`src/rtl/mem_port_arbiter.sv`:
```
// ----------------------------------------------------------------------------
// mem_port_arbiter
//
// Shares one single-ported unified memory between instruction fetch (read
// only) and the MEM stage (load/store). Exactly one memory transaction is in
// flight at a time; the response is routed back to the requester that owns
// it. A fetch squashed by if_kill still completes on the memory side, but
// its response is swallowed.
//
// Handshake rules (all ports):
//   Requester side: *_req is raised together with its attributes and held
//   stable until the matching *_rvalid pulse (a fetch may instead be
//   abandoned with if_kill). *_rvalid is a single-cycle pulse carrying
//   *_rdata (or, for stores, signalling completion).
//   Memory side: mem_req and every mem_* attribute stay stable from the
//   first ISSUE cycle until the cycle mem_gnt is seen high. mem_rvalid is
//   honoured only while a granted transaction is waiting for its response.
//
// Configuration macro:
//   MEM_PORT_ARB_RR_EN  defined   -> round-robin on ties (last_owner register,
//                                    reset to IF so dm wins the first tie)
//                       undefined -> fixed priority, dm over if
//
// Ports:
//   clk, reset              rising-edge clock, asynchronous active-low reset
//   if_req/if_addr/if_kill  fetch request, address, squash
//   if_rvalid/if_rdata      fetch response pulse and instruction word
//   dm_req/dm_we/dm_addr/dm_wdata/dm_be   data request and attributes
//   dm_rvalid/dm_rdata      data response pulse and load data
//   mem_req/mem_we/mem_addr/mem_wdata/mem_be   memory request side
//   mem_gnt/mem_rvalid/mem_rdata               memory accept / response
//   busy                    a transaction is in flight (state != IDLE)
//   fsm_state               current FSM state (debug / checker visibility)
// ----------------------------------------------------------------------------
module mem_port_arbiter #(
    parameter int ADDR_W = 32,
    parameter int DATA_W = 32
) (
    input  logic                clk,
    input  logic                reset,
    input  logic                if_req,
    input  logic [ADDR_W-1:0]   if_addr,
    input  logic                if_kill,
    output logic                if_rvalid,
    output logic [DATA_W-1:0]   if_rdata,
    input  logic                dm_req,
    input  logic                dm_we,
    input  logic [ADDR_W-1:0]   dm_addr,
    input  logic [DATA_W-1:0]   dm_wdata,
    input  logic [DATA_W/8-1:0] dm_be,
    output logic                dm_rvalid,
    output logic [DATA_W-1:0]   dm_rdata,
    output logic                mem_req,
    output logic                mem_we,
    output logic [ADDR_W-1:0]   mem_addr,
    output logic [DATA_W-1:0]   mem_wdata,
    output logic [DATA_W/8-1:0] mem_be,
    input  logic                mem_gnt,
    input  logic                mem_rvalid,
    input  logic [DATA_W-1:0]   mem_rdata,
    output logic                busy,
    output logic [1:0]          fsm_state
);

    localparam int BE_W = DATA_W / 8;

    typedef enum logic [1:0] {
        S_IDLE  = 2'd0,
        S_ISSUE = 2'd1,
        S_WAIT  = 2'd2
    } state_t;

    typedef enum logic [1:0] {
        OWN_NONE = 2'd0,
        OWN_IF   = 2'd1,
        OWN_DM   = 2'd2
    } owner_t;

    state_t              state, state_next;
    owner_t              owner;
    logic                kill_pending, kill_pending_next;

    logic [ADDR_W-1:0]   addr_q;
    logic                we_q;
    logic [DATA_W-1:0]   wdata_q;
    logic [BE_W-1:0]     be_q;
    logic [DATA_W-1:0]   rdata_q;

    logic                if_cand, dm_cand, pick_dm, load;
    logic                resp_take, resp_if, resp_dm;

`ifdef MEM_PORT_ARB_RR_EN
    owner_t              last_owner;
`endif

    // ------------------------------------------------------------------
    // Next state, arbitration and response routing
    // ------------------------------------------------------------------
    always_comb begin
        state_next        = state;
        load              = 1'b0;
        kill_pending_next = kill_pending;

        // A killed fetch is never eligible in the same cycle. While
        // arbitrating on a response, the owner just served is excluded:
        // its req is still high until it sees its rvalid next cycle.
        if_cand = if_req && !if_kill && !(state == S_WAIT && owner == OWN_IF);
        dm_cand = dm_req && !(state == S_WAIT && owner == OWN_DM);

`ifdef MEM_PORT_ARB_RR_EN
        pick_dm = dm_cand && (!if_cand || last_owner != OWN_DM);
`else
        pick_dm = dm_cand;
`endif

        resp_take = (state == S_WAIT) && mem_rvalid;
        // A kill in the response cycle itself also drops the response.
        resp_if   = resp_take && owner == OWN_IF && !kill_pending && !if_kill;
        resp_dm   = resp_take && owner == OWN_DM;

        if (resp_take) begin
            kill_pending_next = 1'b0;
        end else if ((state == S_ISSUE || state == S_WAIT) && owner == OWN_IF && if_kill) begin
            kill_pending_next = 1'b1;
        end

        case (state)
            S_IDLE: begin
                if (if_cand || dm_cand) begin
                    load       = 1'b1;
                    state_next = S_ISSUE;
                end
            end
            S_ISSUE: begin
                if (mem_gnt) begin
                    state_next = S_WAIT;
                end
            end
            S_WAIT: begin
                if (mem_rvalid) begin
                    if (if_cand || dm_cand) begin
                        load       = 1'b1;
                        state_next = S_ISSUE;
                    end else begin
                        state_next = S_IDLE;
                    end
                end
            end
            default: begin
                state_next = S_IDLE;
            end
        endcase
    end

    // ------------------------------------------------------------------
    // State, request capture and response registers
    // ------------------------------------------------------------------
    always_ff @(posedge clk or negedge reset) begin
        if (!reset) begin
            state        <= S_IDLE;
            owner        <= OWN_NONE;
            kill_pending <= 1'b0;
            addr_q       <= '0;
            we_q         <= 1'b0;
            wdata_q      <= '0;
            be_q         <= '0;
            rdata_q      <= '0;
            if_rvalid    <= 1'b0;
            dm_rvalid    <= 1'b0;
        end else begin
            state        <= state_next;
            kill_pending <= kill_pending_next;
            if_rvalid    <= resp_if;
            dm_rvalid    <= resp_dm;
            if (resp_take) begin
                rdata_q <= mem_rdata;
            end
            if (load) begin
                if (pick_dm) begin
                    owner   <= OWN_DM;
                    addr_q  <= dm_addr;
                    we_q    <= dm_we;
                    wdata_q <= dm_wdata;
                    // Byte enables only matter for stores; reads fetch the full word.
                    be_q    <= dm_we ? dm_be : '1;
                end else begin
                    owner   <= OWN_IF;
                    addr_q  <= if_addr;
                    we_q    <= 1'b0;
                    wdata_q <= '0;
                    be_q    <= '1;
                end
            end else if (resp_take) begin
                owner <= OWN_NONE;
            end
        end
    end

`ifdef MEM_PORT_ARB_RR_EN
    // Reset to IF so the very first tie goes to the data side.
    always_ff @(posedge clk or negedge reset) begin
        if (!reset) begin
            last_owner <= OWN_IF;
        end else if (load) begin
            last_owner <= pick_dm ? OWN_DM : OWN_IF;
        end
    end
`endif

    // ------------------------------------------------------------------
    // Outputs
    // ------------------------------------------------------------------
    assign mem_req   = (state == S_ISSUE);
    assign mem_we    = we_q;
    assign mem_addr  = addr_q;
    assign mem_wdata = wdata_q;
    assign mem_be    = be_q;
    assign if_rdata  = rdata_q;
    assign dm_rdata  = rdata_q;
    assign busy      = (state != S_IDLE);
    assign fsm_state = state;

endmodule

```
`config.mk`:
```
export PLATFORM = ihp-sg13g2
export DESIGN_NAME = mem_port_arbiter
export DESIGN_NICKNAME = d
export VERILOG_FILES = /design/src/rtl/mem_port_arbiter.sv
export SDC_FILE = /design/constraint.sdc
export NUM_CORES = 1
export LEC_CHECK = 0
export ABC_AREA = 1
export BUFFER_PORTS_ARGS = -buffer_cell sg13g2_buf_2
export CORE_UTILIZATION = 40
export CTS_CLUSTER_SIZE = 6
export DETAILED_ROUTE_END_ITERATION = 8
export GPL_TIMING_DRIVEN = 0
export HOLD_SLACK_MARGIN = 0.03
export PLACE_DENSITY = 0.76
export SLEW_MARGIN = 20
export SYNTH_ARGS = -nofsm -noshare
export SYNTH_HDL_FRONTEND = slang
export SYNTH_SLANG_ARGS = --single-unit
```
`constraint.sdc`:
```
create_clock -name clk -period 2.1 [get_ports clk]
set_input_delay 0.105 -clock clk [delete_from_list [all_inputs] [get_ports clk]]
set_output_delay 0.105 -clock clk [all_outputs]
set_load 0.005 [all_outputs]
```
==> out/metrics.yaml, run 1 <==
status: "finished, violations left"
violations: "max-fanout violations"
crit_start: "fsm_state[1]$_DFFE_PN0P_"
cts_setup_buffers: 0
fp-row-count: 39
synth_cell_type_count: 18
synthCells: 539
tightest_slew_ps: 474
clk_pin_slew_ps: 30
pre_cts_slack_ps: 373
grt_start_max_net_pins: 17
dp_hpwl_um: 19800
start_util_pct: 41.1
critPathMaxFanout: 8
cts_hold_buf: 73
clock_latency_ps: 300
ff_latch_area_um2: 5290
die_x_um: 186
power_density_nw_per_um2: 642
reg2reg_depth: 12
slew_headroom_pct: 81.1
multiInputGateArea_um2: 2650
first_global_vias: 5115
gp_congestion: 0.574
hp-class: "input pin to register"
p_leak_uw: 0.646
gr-total-overflow: 0
final.min_clock_period_ps: 1740
viasPerCell: 5.10
clock_power_share_pct: 19.3
cp.required_ps: 2250
netSwitchingPower_uw: 2210
antenna_found_initial: 0
die_y_um: 186
worstHoldEndpoint: "mem_addr[11]$_DFFE_PN0P_"
taps: 0
internal-power_uw: 6730
metal4WireLength_um: 750
final_common_cell: "buf_2"
drt-wirelength-per-cell_um: 28.0
fillers: 1078
setup.worst_path.start_class: "register"
fin_skew_ps: 9.83
cp.arrival_ps: 1880
fin_ws_ps: 365
dieArea_um2: 34500
drv_cap: 0
r2r_slack_ps: 360
yosysTopAreaCell: "dfrbpq_1"
synth-seq-cells: 108
io_buffer_count: 278
coreArea_um2: 22100
wl_metal2_um: 14600
vias: 4870
yosysSeqAreaShare_pct: 58.1
cp-end-kind: "register"
ir_drop_v: 0.0123
cts_root_buf: "buf_8"
clkSinkCount: 108
htree_levels: 4
antennaDiodeCount: 0
synth_nets: 679
finalSetupTns_ps: 0
seqPwrFrac_pct: 49.8
setup_viol: 0
finalCritPeriodShare_pct: 82.6
power_frac_comb_pct: 30.9
synth_top_cells_by_area: "dfrbpq_1 (58%), nand2_1 (13%), o21ai_1 (6.7%), mux2_1 (6.4%), inv_1 (4.7%)"
switching_share_pct: 24.7
first_pass_iters: 4
top_level_ports: 279
dr_wl_metal3_um: 11300
avgSynthCellArea_um2: 16.9
utilization_pct: 62.9
drv_fanout: 1
syn_to_final_growth_pct: 53.0
final_cell_mix: "buf_2 (286), nand2_1 (169), dfrbpq_1 (108)"
rsz0062_at_grt: "no"
finalHoldViolations: 0
drcViolationCount: 0
cts_made_buffers: 17
drv_slew: 0
critical_path_class: "register to register"
netlist_area_um2: 9100
yosysTopAreaCellShare_pct: 58.1
min-delay-start: "if_addr[11]"
wl_um: 26700
fin_nets: 1093
cts_tree: "built"
grt_pass1_wl_um: 38500
yosysWarnings: 1
cts.repair.resized: 0
drtIter0Drc: 286
final_antenna_net_count: 0
r2r-start: "fsm_state[1]$_DFFE_PN0P_"
cts_max_path_buffers: 2
grt.total_usage_pct: 10.1
drive_above_1_share_pct: 34.3
reg2reg_to: "mem_wdata[1]$_DFFE_PN0P_"
hold_depth: 5
max_freq_mhz: 576
## synthesized netlist by cell type (all sizes together)
master / count
a21oi: 6
buf: 57
dfrbpq: 108
inv: 80
mux2: 32
nand2: 173
nand3: 4
nand4: 1
nor2: 9
nor2b: 1
nor4: 1
o21ai: 67
## power by group through the flow
stage / combinational, uW / clock, uW / sequential [uW]
3_5_place_dp: 2640 / 0 / 4450
5_1_grt: 3020 / 1830 / 4530
4_1_cts: 2730 / 1760 / 4440
6_report: 2760 / 1730 / 4450
2_1_floorplan: 1180 / 0 / 4410
3_3_place_gp: 2510 / 0 / 4430
## how the worst max path moves through the flow
stage                                           end
final                      mem_wdata[1]$_DFFE_PN0P_
after global routing           owner[0]$_DFFE_PN0P_
after CTS                 mem_wdata[20]$_DFFE_PN0P_
after detailed placement  mem_wdata[20]$_DFFE_PN0P_
after global placement     mem_wdata[0]$_DFFE_PN0P_
after floorplan            dm_rdata[10]$_DFFE_PN0P_
## stage by stage
stage	instance area (um^2)	cells	power [uW]	hold slack, ps
final	13900	955	8940	54.7
after global placement	11600	817	6940	245
after CTS	13900	953	8930	33.5
after global routing	13900	955	9370	33.3
after detailed placement	11900	859	7090	253
after floorplan	9100	539	5590	166
## cell type report
| class | instances | share of cell area [%] |
|---|---|---|
| sequential | 108 | 38.0 |
| timing repair buffer | 395 | 29.1 |
| multi-input combinational | 294 | 19.0 |
| clock buffer | 17 | 5.38 |
| buffer | 57 | 5.07 |
| inverter | 80 | 3.26 |
| clock inverter | 4 | 0.156 |
## registers in the layout (all words and copies together), names as in the netlist
signal        count
dm_rdata         32
dm_rvalid         1
mem_wdata        32
mem_be            4
mem_we            1
owner             2
mem_addr         32
if_rvalid         1
fsm_state         2
kill_pending      1
## kinds of logic (layout without fill, tap and decap cells)
kind of cell	Yosys count	after routing	share of synthesized area, %
buf+inv	137	553	12.7
compound gates	73	73	7.28
flops	108	108	58.1
mux	32	32	6.38
simple gates	189	189	15.5
## routing by layer
metal	track usage [%]	part of all wire (%)	vias up
Metal5	0	0	-
Metal4	0.299	2.8	0
Metal3	15.3	42	105
Metal2	26.1	55	2215
Metal1	-	-	2550
## critical path, cell delays in order, from the launching register on
cell      delay [ps]
dfrbpq_1         230
inv_4             50
nor2_2            80
nand2_2           90
nand2_2           80
nand2_2           50
nand2_2           40
buf_8             70
buf_1            370
buf_8            180
buf_1            160
nand2_1          110
o21ai_1           80
(Power assumes the default switching activity.)
==> run 2: changes to the inputs <==
--- a/config.mk
+++ b/config.mk
@@ -5,14 +5,14 @@
 export SDC_FILE = /design/constraint.sdc
 export NUM_CORES = 1
 export LEC_CHECK = 0
-export ABC_AREA = 1
+export ABC_AREA = 0
 export BUFFER_PORTS_ARGS = -buffer_cell sg13g2_buf_2
 export CORE_UTILIZATION = 40
 export CTS_CLUSTER_SIZE = 6
 export DETAILED_ROUTE_END_ITERATION = 8
 export GPL_TIMING_DRIVEN = 0
 export HOLD_SLACK_MARGIN = 0.03
-export PLACE_DENSITY = 0.76
+export PLACE_DENSITY = 0.8
 export SLEW_MARGIN = 20
 export SYNTH_ARGS = -nofsm -noshare
 export SYNTH_HDL_FRONTEND = slang
==> constraint.sdc (replaced) <==
create_clock -name clk -period 1.5 [get_ports clk]
set_input_delay 0.075 -clock clk [delete_from_list [all_inputs] [get_ports clk]]
set_output_delay 0.075 -clock clk [all_outputs]
set_load 0.005 [all_outputs]
==> run 2 against run 1 <==
Synthesized cell count decreased by 19%; via count increased by 2.3%; first-iteration DRC count increased by 24%; design area increased by 1.1%; sequential share of layout area decreased by 0.42 points; the flow still finishes with violations (max-fanout violations); sequential cell count unchanged; clock skew decreased by 2.6 ps.
==> out/metrics.yaml, run 2 <==
cts_made_buffers: 17  # unchanged
drv_cap: 0  # unchanged
final.min_clock_period_ps: 1380  # was 1740 ps
cp_slowest_cell: "dfrbpq_1"  # was buf_1
final_antenna_net_count: 0  # unchanged
cts_tree: "built"  # unchanged
coreArea_um2: 21100  # was 22100 um^2
avgSynthCellArea_um2: 19.8  # was 16.9 um^2
cpMostUsedCell: "buf_8"  # was nand2_2
hp-class: "input pin to register"  # unchanged
vias: 4983  # was 4870
synth_ff_type: "dfrbpq_1"  # unchanged
path_buf_inv: 6  # was 5
syn_to_final_growth_pct: 62.2  # was 53.0%
setup_viol: 0  # unchanged
dieArea_um2: 33200  # was 34500 um^2
synth-seq-cells: 108  # unchanged
synth_common_cells: "dfrbpq_1 (108), inv_1 (73), a22oi_1 (69)"  # was nand2_1 (169), dfrbpq_1 (108), inv_1 (78)
yosysTopAreaCell: "dfrbpq_1"  # unchanged
slowest_delay_ps: 190  # was 370 ps
grt_pass1_wl_um: 40300  # was 38500 um
utilization_pct: 66.7  # was 62.9%
cp_cell_sequence: "buf_8, buf_4, nand2b_1, o21ai_1, buf_4, nand2b_2, buf_8, buf_8, buf_2, o21ai_1, a22oi_1"  # was inv_4, nor2_2, nand2_2, nand2_2, nand2_2, nand2_2, buf_8, buf_1, buf_8, buf_1, nand2_1, o21ai_1
violations: "max-fanout violations"  # unchanged
fin_nets: 1025  # was 1093
antenna_found_initial: 0  # unchanged
finalHoldViolations: 0  # unchanged
power_density_nw_per_um2: 910  # was 642 nW/um^2
drtIter0Drc: 356  # was 286
synth_cell_type_count: 24  # was 18
cts_max_path_buffers: 2  # unchanged
setup.worst_path.start_class: "register"  # unchanged
yosysWarnings: 1  # unchanged
gp_congestion: 0.591  # was 0.574
metal4_usage_pct: 0.581  # was 0.299%
ir_drop_v: 0.00834  # was 0.0123 V
yosysMostFrequentCell: "dfrbpq_1"  # was nand2_1
p_leak_uw: 0.590  # was 0.646 uW
die_x_um: 182  # was 186 um
taps: 0  # unchanged
htree_levels: 4  # unchanged
status: "finished, violations left"  # unchanged
clock_latency_ps: 300  # about the same
first_pass_iters: 5  # was 4
drt-wirelength-per-cell_um: 31.5  # was 28.0 um
drive_above_1_share_pct: 38.3  # was 34.3%
yosysSeqAreaShare_pct: 61.0  # was 58.1%
clkSinkCount: 108  # unchanged
viasPerCell: 5.62  # was 5.10
top_level_ports: 279  # unchanged
final_cell_mix: "buf_2 (299), dfrbpq_1 (108), dlygate4sd3_1 (104)"  # was buf_2 (286), nand2_1 (169), dfrbpq_1 (108)
io_buffer_count: 278  # unchanged
grtUsagemetal2_pct: 28.1  # was 26.1%
cp.required_ps: 1670  # was 2250 ps
grt_start_max_net_pins: 17  # unchanged
finalCritPeriodShare_pct: 92.0  # was 82.6%
drv_fanout: 1  # unchanged
pre_cts_slack_ps: -38.1  # was 373 ps
yosysTopAreaCellShare_pct: 61.0  # was 58.1%
fin_skew_ps: 7.25  # was 9.83 ps
p_total_uw: 12800  # was 8940 uW
first_global_vias: 4968  # was 5115
antennaDiodeCount: 0  # unchanged
rsz0062_at_grt: "no"  # unchanged
die_y_um: 182  # was 186 um
max_freq_mhz: 725  # was 576 MHz
gr-total-overflow: 0  # unchanged
clk_pin_slew_ps: 30  # about the same
crit_family: "buffers and inverters"  # unchanged
drcViolationCount: 0  # unchanged
tightest_slew_ps: 312  # was 474 ps
dp_hpwl_um: 19200  # was 19800 um
wl_um: 27900  # was 26700 um
critPathMaxFanout: 8  # unchanged
cp.arrival_ps: 1550  # was 1880 ps
fin_ws_ps: 120  # was 365 ps
synth_top_cells_by_area: "dfrbpq_1 (61%), a22oi_1 (8.6%), mux2_1 (6.7%), inv_1 (4.6%), o21ai_1 (3.7%)"  # was dfrbpq_1 (58%), nand2_1 (13%), o21ai_1 (6.7%), mux2_1 (6.4%), inv_1 (4.7%)
critical_path_class: "register to register"  # unchanged
cp-end-kind: "register"  # unchanged
grt-busiest-layer: "Metal2"  # unchanged
cts_root_buf: "buf_8"  # unchanged
fp-row-count: 38  # was 39
whs_ps: 58.4  # was 54.7 ps
synthCells: 438  # was 539
slew_headroom_pct: 87.5  # was 81.1%
r2r_slack_ps: 120  # was 360 ps
synth_nets: 578  # was 679
final_common_cell: "buf_2"  # unchanged
start_util_pct: 41.2  # was 41.1%
drv_slew: 0  # unchanged
netlist_area_um2: 8680  # was 9100 um^2
metal3_usage_pct: 16.6  # was 15.3%
grt.total_usage_pct: 11.0  # was 10.1%
## run 2: cell count changes after synthesis, sizes merged, moves of 3 or more
cell and delta:
inv -7, nand3 -4, nand2b +7, nand2 -170
a21oi -3, or2 +34, a22oi +69, nor2 -4
nor2b +3, o21ai -32
## run 2: metrics by stage
| stage | setup TNS (ps) | cells | area (um^2) |
|---|---|---|---|
| global placement | -11860 | 716 | 11200 |
| finish | 0 | 887 | 14100 |
| CTS | 0 | 885 | 14000 |
| global route | 0 | 887 | 14100 |
| floorplan | 0 | 438 | 8680 |
| detailed placement | -676 | 760 | 11500 |
## run 2: area by class of cell
| type | count | area (um^2) |
|---|---|---|
| Buffer | 59 | 773 |
| Clock buffer | 17 | 749 |
| Clock inverter | 4 | 21.8 |
| Fill cell | 934 | 7020 |
| Inverter | 73 | 397 |
| Multi-Input combinational cell | 198 | 2220 |
| Sequential cell | 108 | 5290 |
| Timing Repair Buffer | 428 | 4630 |
## run 2: kinds of logic after synthesis
| logic type | synth area share [%] |
|---|---|
| AND/OR/NAND/NOR | 5.96 |
| buffers and inverters | 13.5 |
| multiplexers | 6.69 |
| AO/OA/AOI/OAI | 12.9 |
| flip-flops | 61.0 |
## run 2: tightest hold or removal path: cells and delay by family
family | cells | cell delay (ps)
compound gates | 2 | 90
buf+inv | 1 | 60
simple gates | 1 | 100
## run 2: power by group
group	switching [uW]	internal (uW)
combinational	1840	2330
clock	823	1600
sequential	525	5690
## run 2: metal layers
| metal | wire [um] | up-vias |
|---|---|---|
| Metal5 | 0 | - |
| Metal4 | 1250 | 0 |
| Metal3 | 12300 | 169 |
| Metal2 | 14400 | 2393 |
| Metal1 | - | 2421 |
## run 2: path summary, 6_finish.rpt
check	from	end	cells past startpoint
max	fsm_state[0]$_DFFE_PN0P_	mem_addr[20]$_DFFE_PN0P_	11
min	dm_addr[15]	mem_addr[15]$_DFFE_PN0P_	4
max reg2reg	fsm_state[0]$_DFFE_PN0P_	mem_addr[20]$_DFFE_PN0P_	11
min reg2reg	kill_pending$_DFFE_PN0P_	if_rvalid$_DFF_PN0_	1
max in group asynchronous	reset	dm_rdata[2]$_DFFE_PN0P_	4
min in group asynchronous	reset	dm_rdata[9]$_DFFE_PN0P_	2
## run 2: timing repair
action	in CTS	in global routing
hold buffers	103	1
endpoints found under the hold margin	104	1
pin swaps	1	3
setup endpoints to repair	77	87
resized for setup	13	12
setup buffers	1	1
==> run 3: changes to the inputs <==
--- a/config.mk
+++ b/config.mk
@@ -10,7 +10,6 @@
 export CORE_UTILIZATION = 40
 export CTS_CLUSTER_SIZE = 6
 export DETAILED_ROUTE_END_ITERATION = 8
-export GPL_TIMING_DRIVEN = 0
 export HOLD_SLACK_MARGIN = 0.03
 export PLACE_DENSITY = 0.8
 export SLEW_MARGIN = 20
==> run 3 against run 2 <==
The flow still finishes with violations (max-fanout violations); worst hold slack worse by 10 ps; non-clock buffer count shrank 34; sequential cell count unchanged; core utilization is 2.9 points lower; final cell count fell by 3.8%; sequential share of layout area grew 1.7 points; clock power about the same; critical endpoint is now mem_addr[11]$_DFFE_PN0P_.
==> out/metrics.yaml, run 3 (synthesis gave the netlist of run 2 again) <==
cts_max_path_buffers: 2  # unchanged
fin_skew_ps: 5.71  # was 7.25 ps
cts.repair.resized: 0  # was 13
cts_hold_buf: 103  # unchanged
critical_path_class: "register to register"  # unchanged
cp.required_ps: 1660  # was 1670 ps
min-delay-start: "if_addr[23]"  # was dm_addr[15]
dr_wl_metal3_um: 11400  # was 12300 um
grt_start_max_net_pins: 17  # unchanged
final_antenna_net_count: 0  # unchanged
reg2reg_depth: 7  # was 11
setup_viol: 0  # unchanged
syn_to_final_growth_pct: 55.2  # was 62.2%
drv_slew: 0  # unchanged
vias: 4744  # was 4983
fin_nets: 991  # was 1025
wl_metal2_um: 13500  # was 14400 um
cts_made_buffers: 17  # unchanged
metal4WireLength_um: 1390  # was 1250 um
cts_tree: "built"  # unchanged
hp-class: "input pin to register"  # unchanged
drv_cap: 0  # unchanged
final_common_cell: "buf_2"  # unchanged
gp_congestion: 0.591  # about the same
finalCritPeriodShare_pct: 92.0  # about the same
drcViolationCount: 0  # unchanged
violations: "max-fanout violations"  # unchanged
rsz0062_at_grt: "no"  # unchanged
antennaDiodeCount: 0  # unchanged
fillers: 986  # was 934
dp_hpwl_um: 17900  # was 19200 um
ir_drop_v: 0.00936  # was 0.00834 V
taps: 0  # unchanged
cts_root_buf: "buf_8"  # unchanged
clk_pin_slew_ps: 30  # about the same
drive_above_1_share_pct: 36.0  # was 38.3%
start_util_pct: 41.2  # unchanged
first_pass_iters: 5  # unchanged
place_area_um2: 11000  # was 11500 um^2
dieArea_um2: 33200  # unchanged
die_x_um: 182  # unchanged
die_y_um: 182  # unchanged
r2r-start: "fsm_state[0]$_DFFE_PN0P_"  # unchanged
hold_depth: 3  # was 4
top_level_ports: 279  # unchanged
drv_fanout: 1  # unchanged
pre_cts_slack_ps: 178  # was -38.1 ps
final_cell_mix: "buf_2 (283), dfrbpq_1 (108), dlygate4sd3_1 (103)"  # was buf_2 (299), dfrbpq_1 (108), dlygate4sd3_1 (104)
fin_ws_ps: 120  # about the same
r2r_slack_ps: 120  # about the same
coreArea_um2: 21100  # unchanged
status: "finished, violations left"  # unchanged
setup.worst_path.start_class: "register"  # unchanged
wl_um: 26300  # was 27900 um
cp.arrival_ps: 1540  # was 1550 ps
drtIter0Drc: 492  # was 356
slew_headroom_pct: 87.3  # was 87.5%
p_leak_uw: 0.612  # was 0.590 uW
viasPerCell: 5.56  # was 5.62
fp-row-count: 38  # unchanged
power_density_nw_per_um2: 908  # was 910 nW/um^2
design_area_um2: 13500  # was 14100 um^2
reg2reg_to: "mem_addr[11]$_DFFE_PN0P_"  # was mem_addr[20]$_DFFE_PN0P_
grt.total_usage_pct: 10.4  # was 11.0%
cp-end-kind: "register"  # unchanged
first_global_vias: 4743  # was 4968
final.min_clock_period_ps: 1380  # about the same
tightest_slew_ps: 318  # was 312 ps
drt-wirelength-per-cell_um: 30.9  # was 31.5 um
antenna_found_initial: 0  # unchanged
worstHoldEndpoint: "mem_addr[23]$_DFFE_PN0P_"  # was mem_addr[15]$_DFFE_PN0P_
clock_latency_ps: 290  # was 300 ps
cts_setup_buffers: 0  # was 1
max_freq_mhz: 725  # about the same
grt_pass1_wl_um: 37900  # was 40300 um
gr-total-overflow: 0  # unchanged
clkSinkCount: 108  # unchanged
finalSetupTns_ps: 0  # unchanged
htree_levels: 4  # unchanged
finalHoldViolations: 0  # unchanged
critPathMaxFanout: 8  # unchanged
io_buffer_count: 278  # unchanged
run 3: cell count changes in the layout (fill, tap and decap cells not counted):
cell	before	now
buf_4	8	1
buf_16	21	16
buf_2	299	283
dlygate4sd3_1	104	103
buf_8	9	4
run 3: final cells by class:
class | count | area, um^2 | share of cell area (%)
multi-input cells | 198 | 2220 | 16.5
repair buffers | 453 | 4790 | 35.6
clock buffers | 17 | 749 | 5.56
inverters | 73 | 397 | 2.95
flip-flops and latches | 108 | 5290 | 39.3
clock inverters | 4 | 21.8 | 0.162
run 3: stage by stage:
| step | util (%) | hold slack, ps | power, uW | std cells |
|---|---|---|---|---|
| 2_1_floorplan | - | 136 | 7880 | 438 |
| 3_3_place_gp | 52.2 | 218 | 9420 | 729 |
| 3_5_place_dp | 52.2 | 222 | 9500 | 729 |
| 4_1_cts | 63.9 | 33.1 | 12100 | 853 |
| 5_1_grt | 63.9 | 44.0 | 12800 | 853 |
| 6_report | 63.9 | 48.3 | 12200 | 853 |
run 3: worst max path at each step:
| stage | cells after the start | start | end |
|---|---|---|---|
| floorplan | 8 | fsm_state[0]$_DFFE_PN0P_ | mem_we$_DFFE_PN0P_ |
| global placement | 7 | fsm_state[0]$_DFFE_PN0P_ | mem_addr[5]$_DFFE_PN0P_ |
| detailed placement | 7 | fsm_state[0]$_DFFE_PN0P_ | mem_wdata[4]$_DFFE_PN0P_ |
| CTS | 6 | fsm_state[0]$_DFFE_PN0P_ | mem_addr[9]$_DFFE_PN0P_ |
| global route | 7 | fsm_state[0]$_DFFE_PN0P_ | mem_addr[11]$_DFFE_PN0P_ |
| finish | 7 | fsm_state[0]$_DFFE_PN0P_ | mem_addr[11]$_DFFE_PN0P_ |
run 3: metal layers:
layer | part of all wire (%) | GRT usage (%) | up-vias
Metal2 | 51 | 26.8 | 2207
Metal3 | 43 | 15.5 | 186
Metal4 | 5.3 | 0.594 | 2
Metal5 | 0.072 | 0 | -
Metal1 | - | - | 2349
run 3: where the power goes:
part           internal (uW)  switching (uW)  total, uW
registers               5690             547       6230
logic                   1930            1640       3570
clock network           1600             832       2440
run 3: critical path, stage by stage (launching register included):
cell	delay, ps
dfrbpq_1	190
nand2b_1	120
o21ai_1	240
nand2b_2	150
buf_4	140
buf_1	150
o21ai_1	160
a22oi_1	100
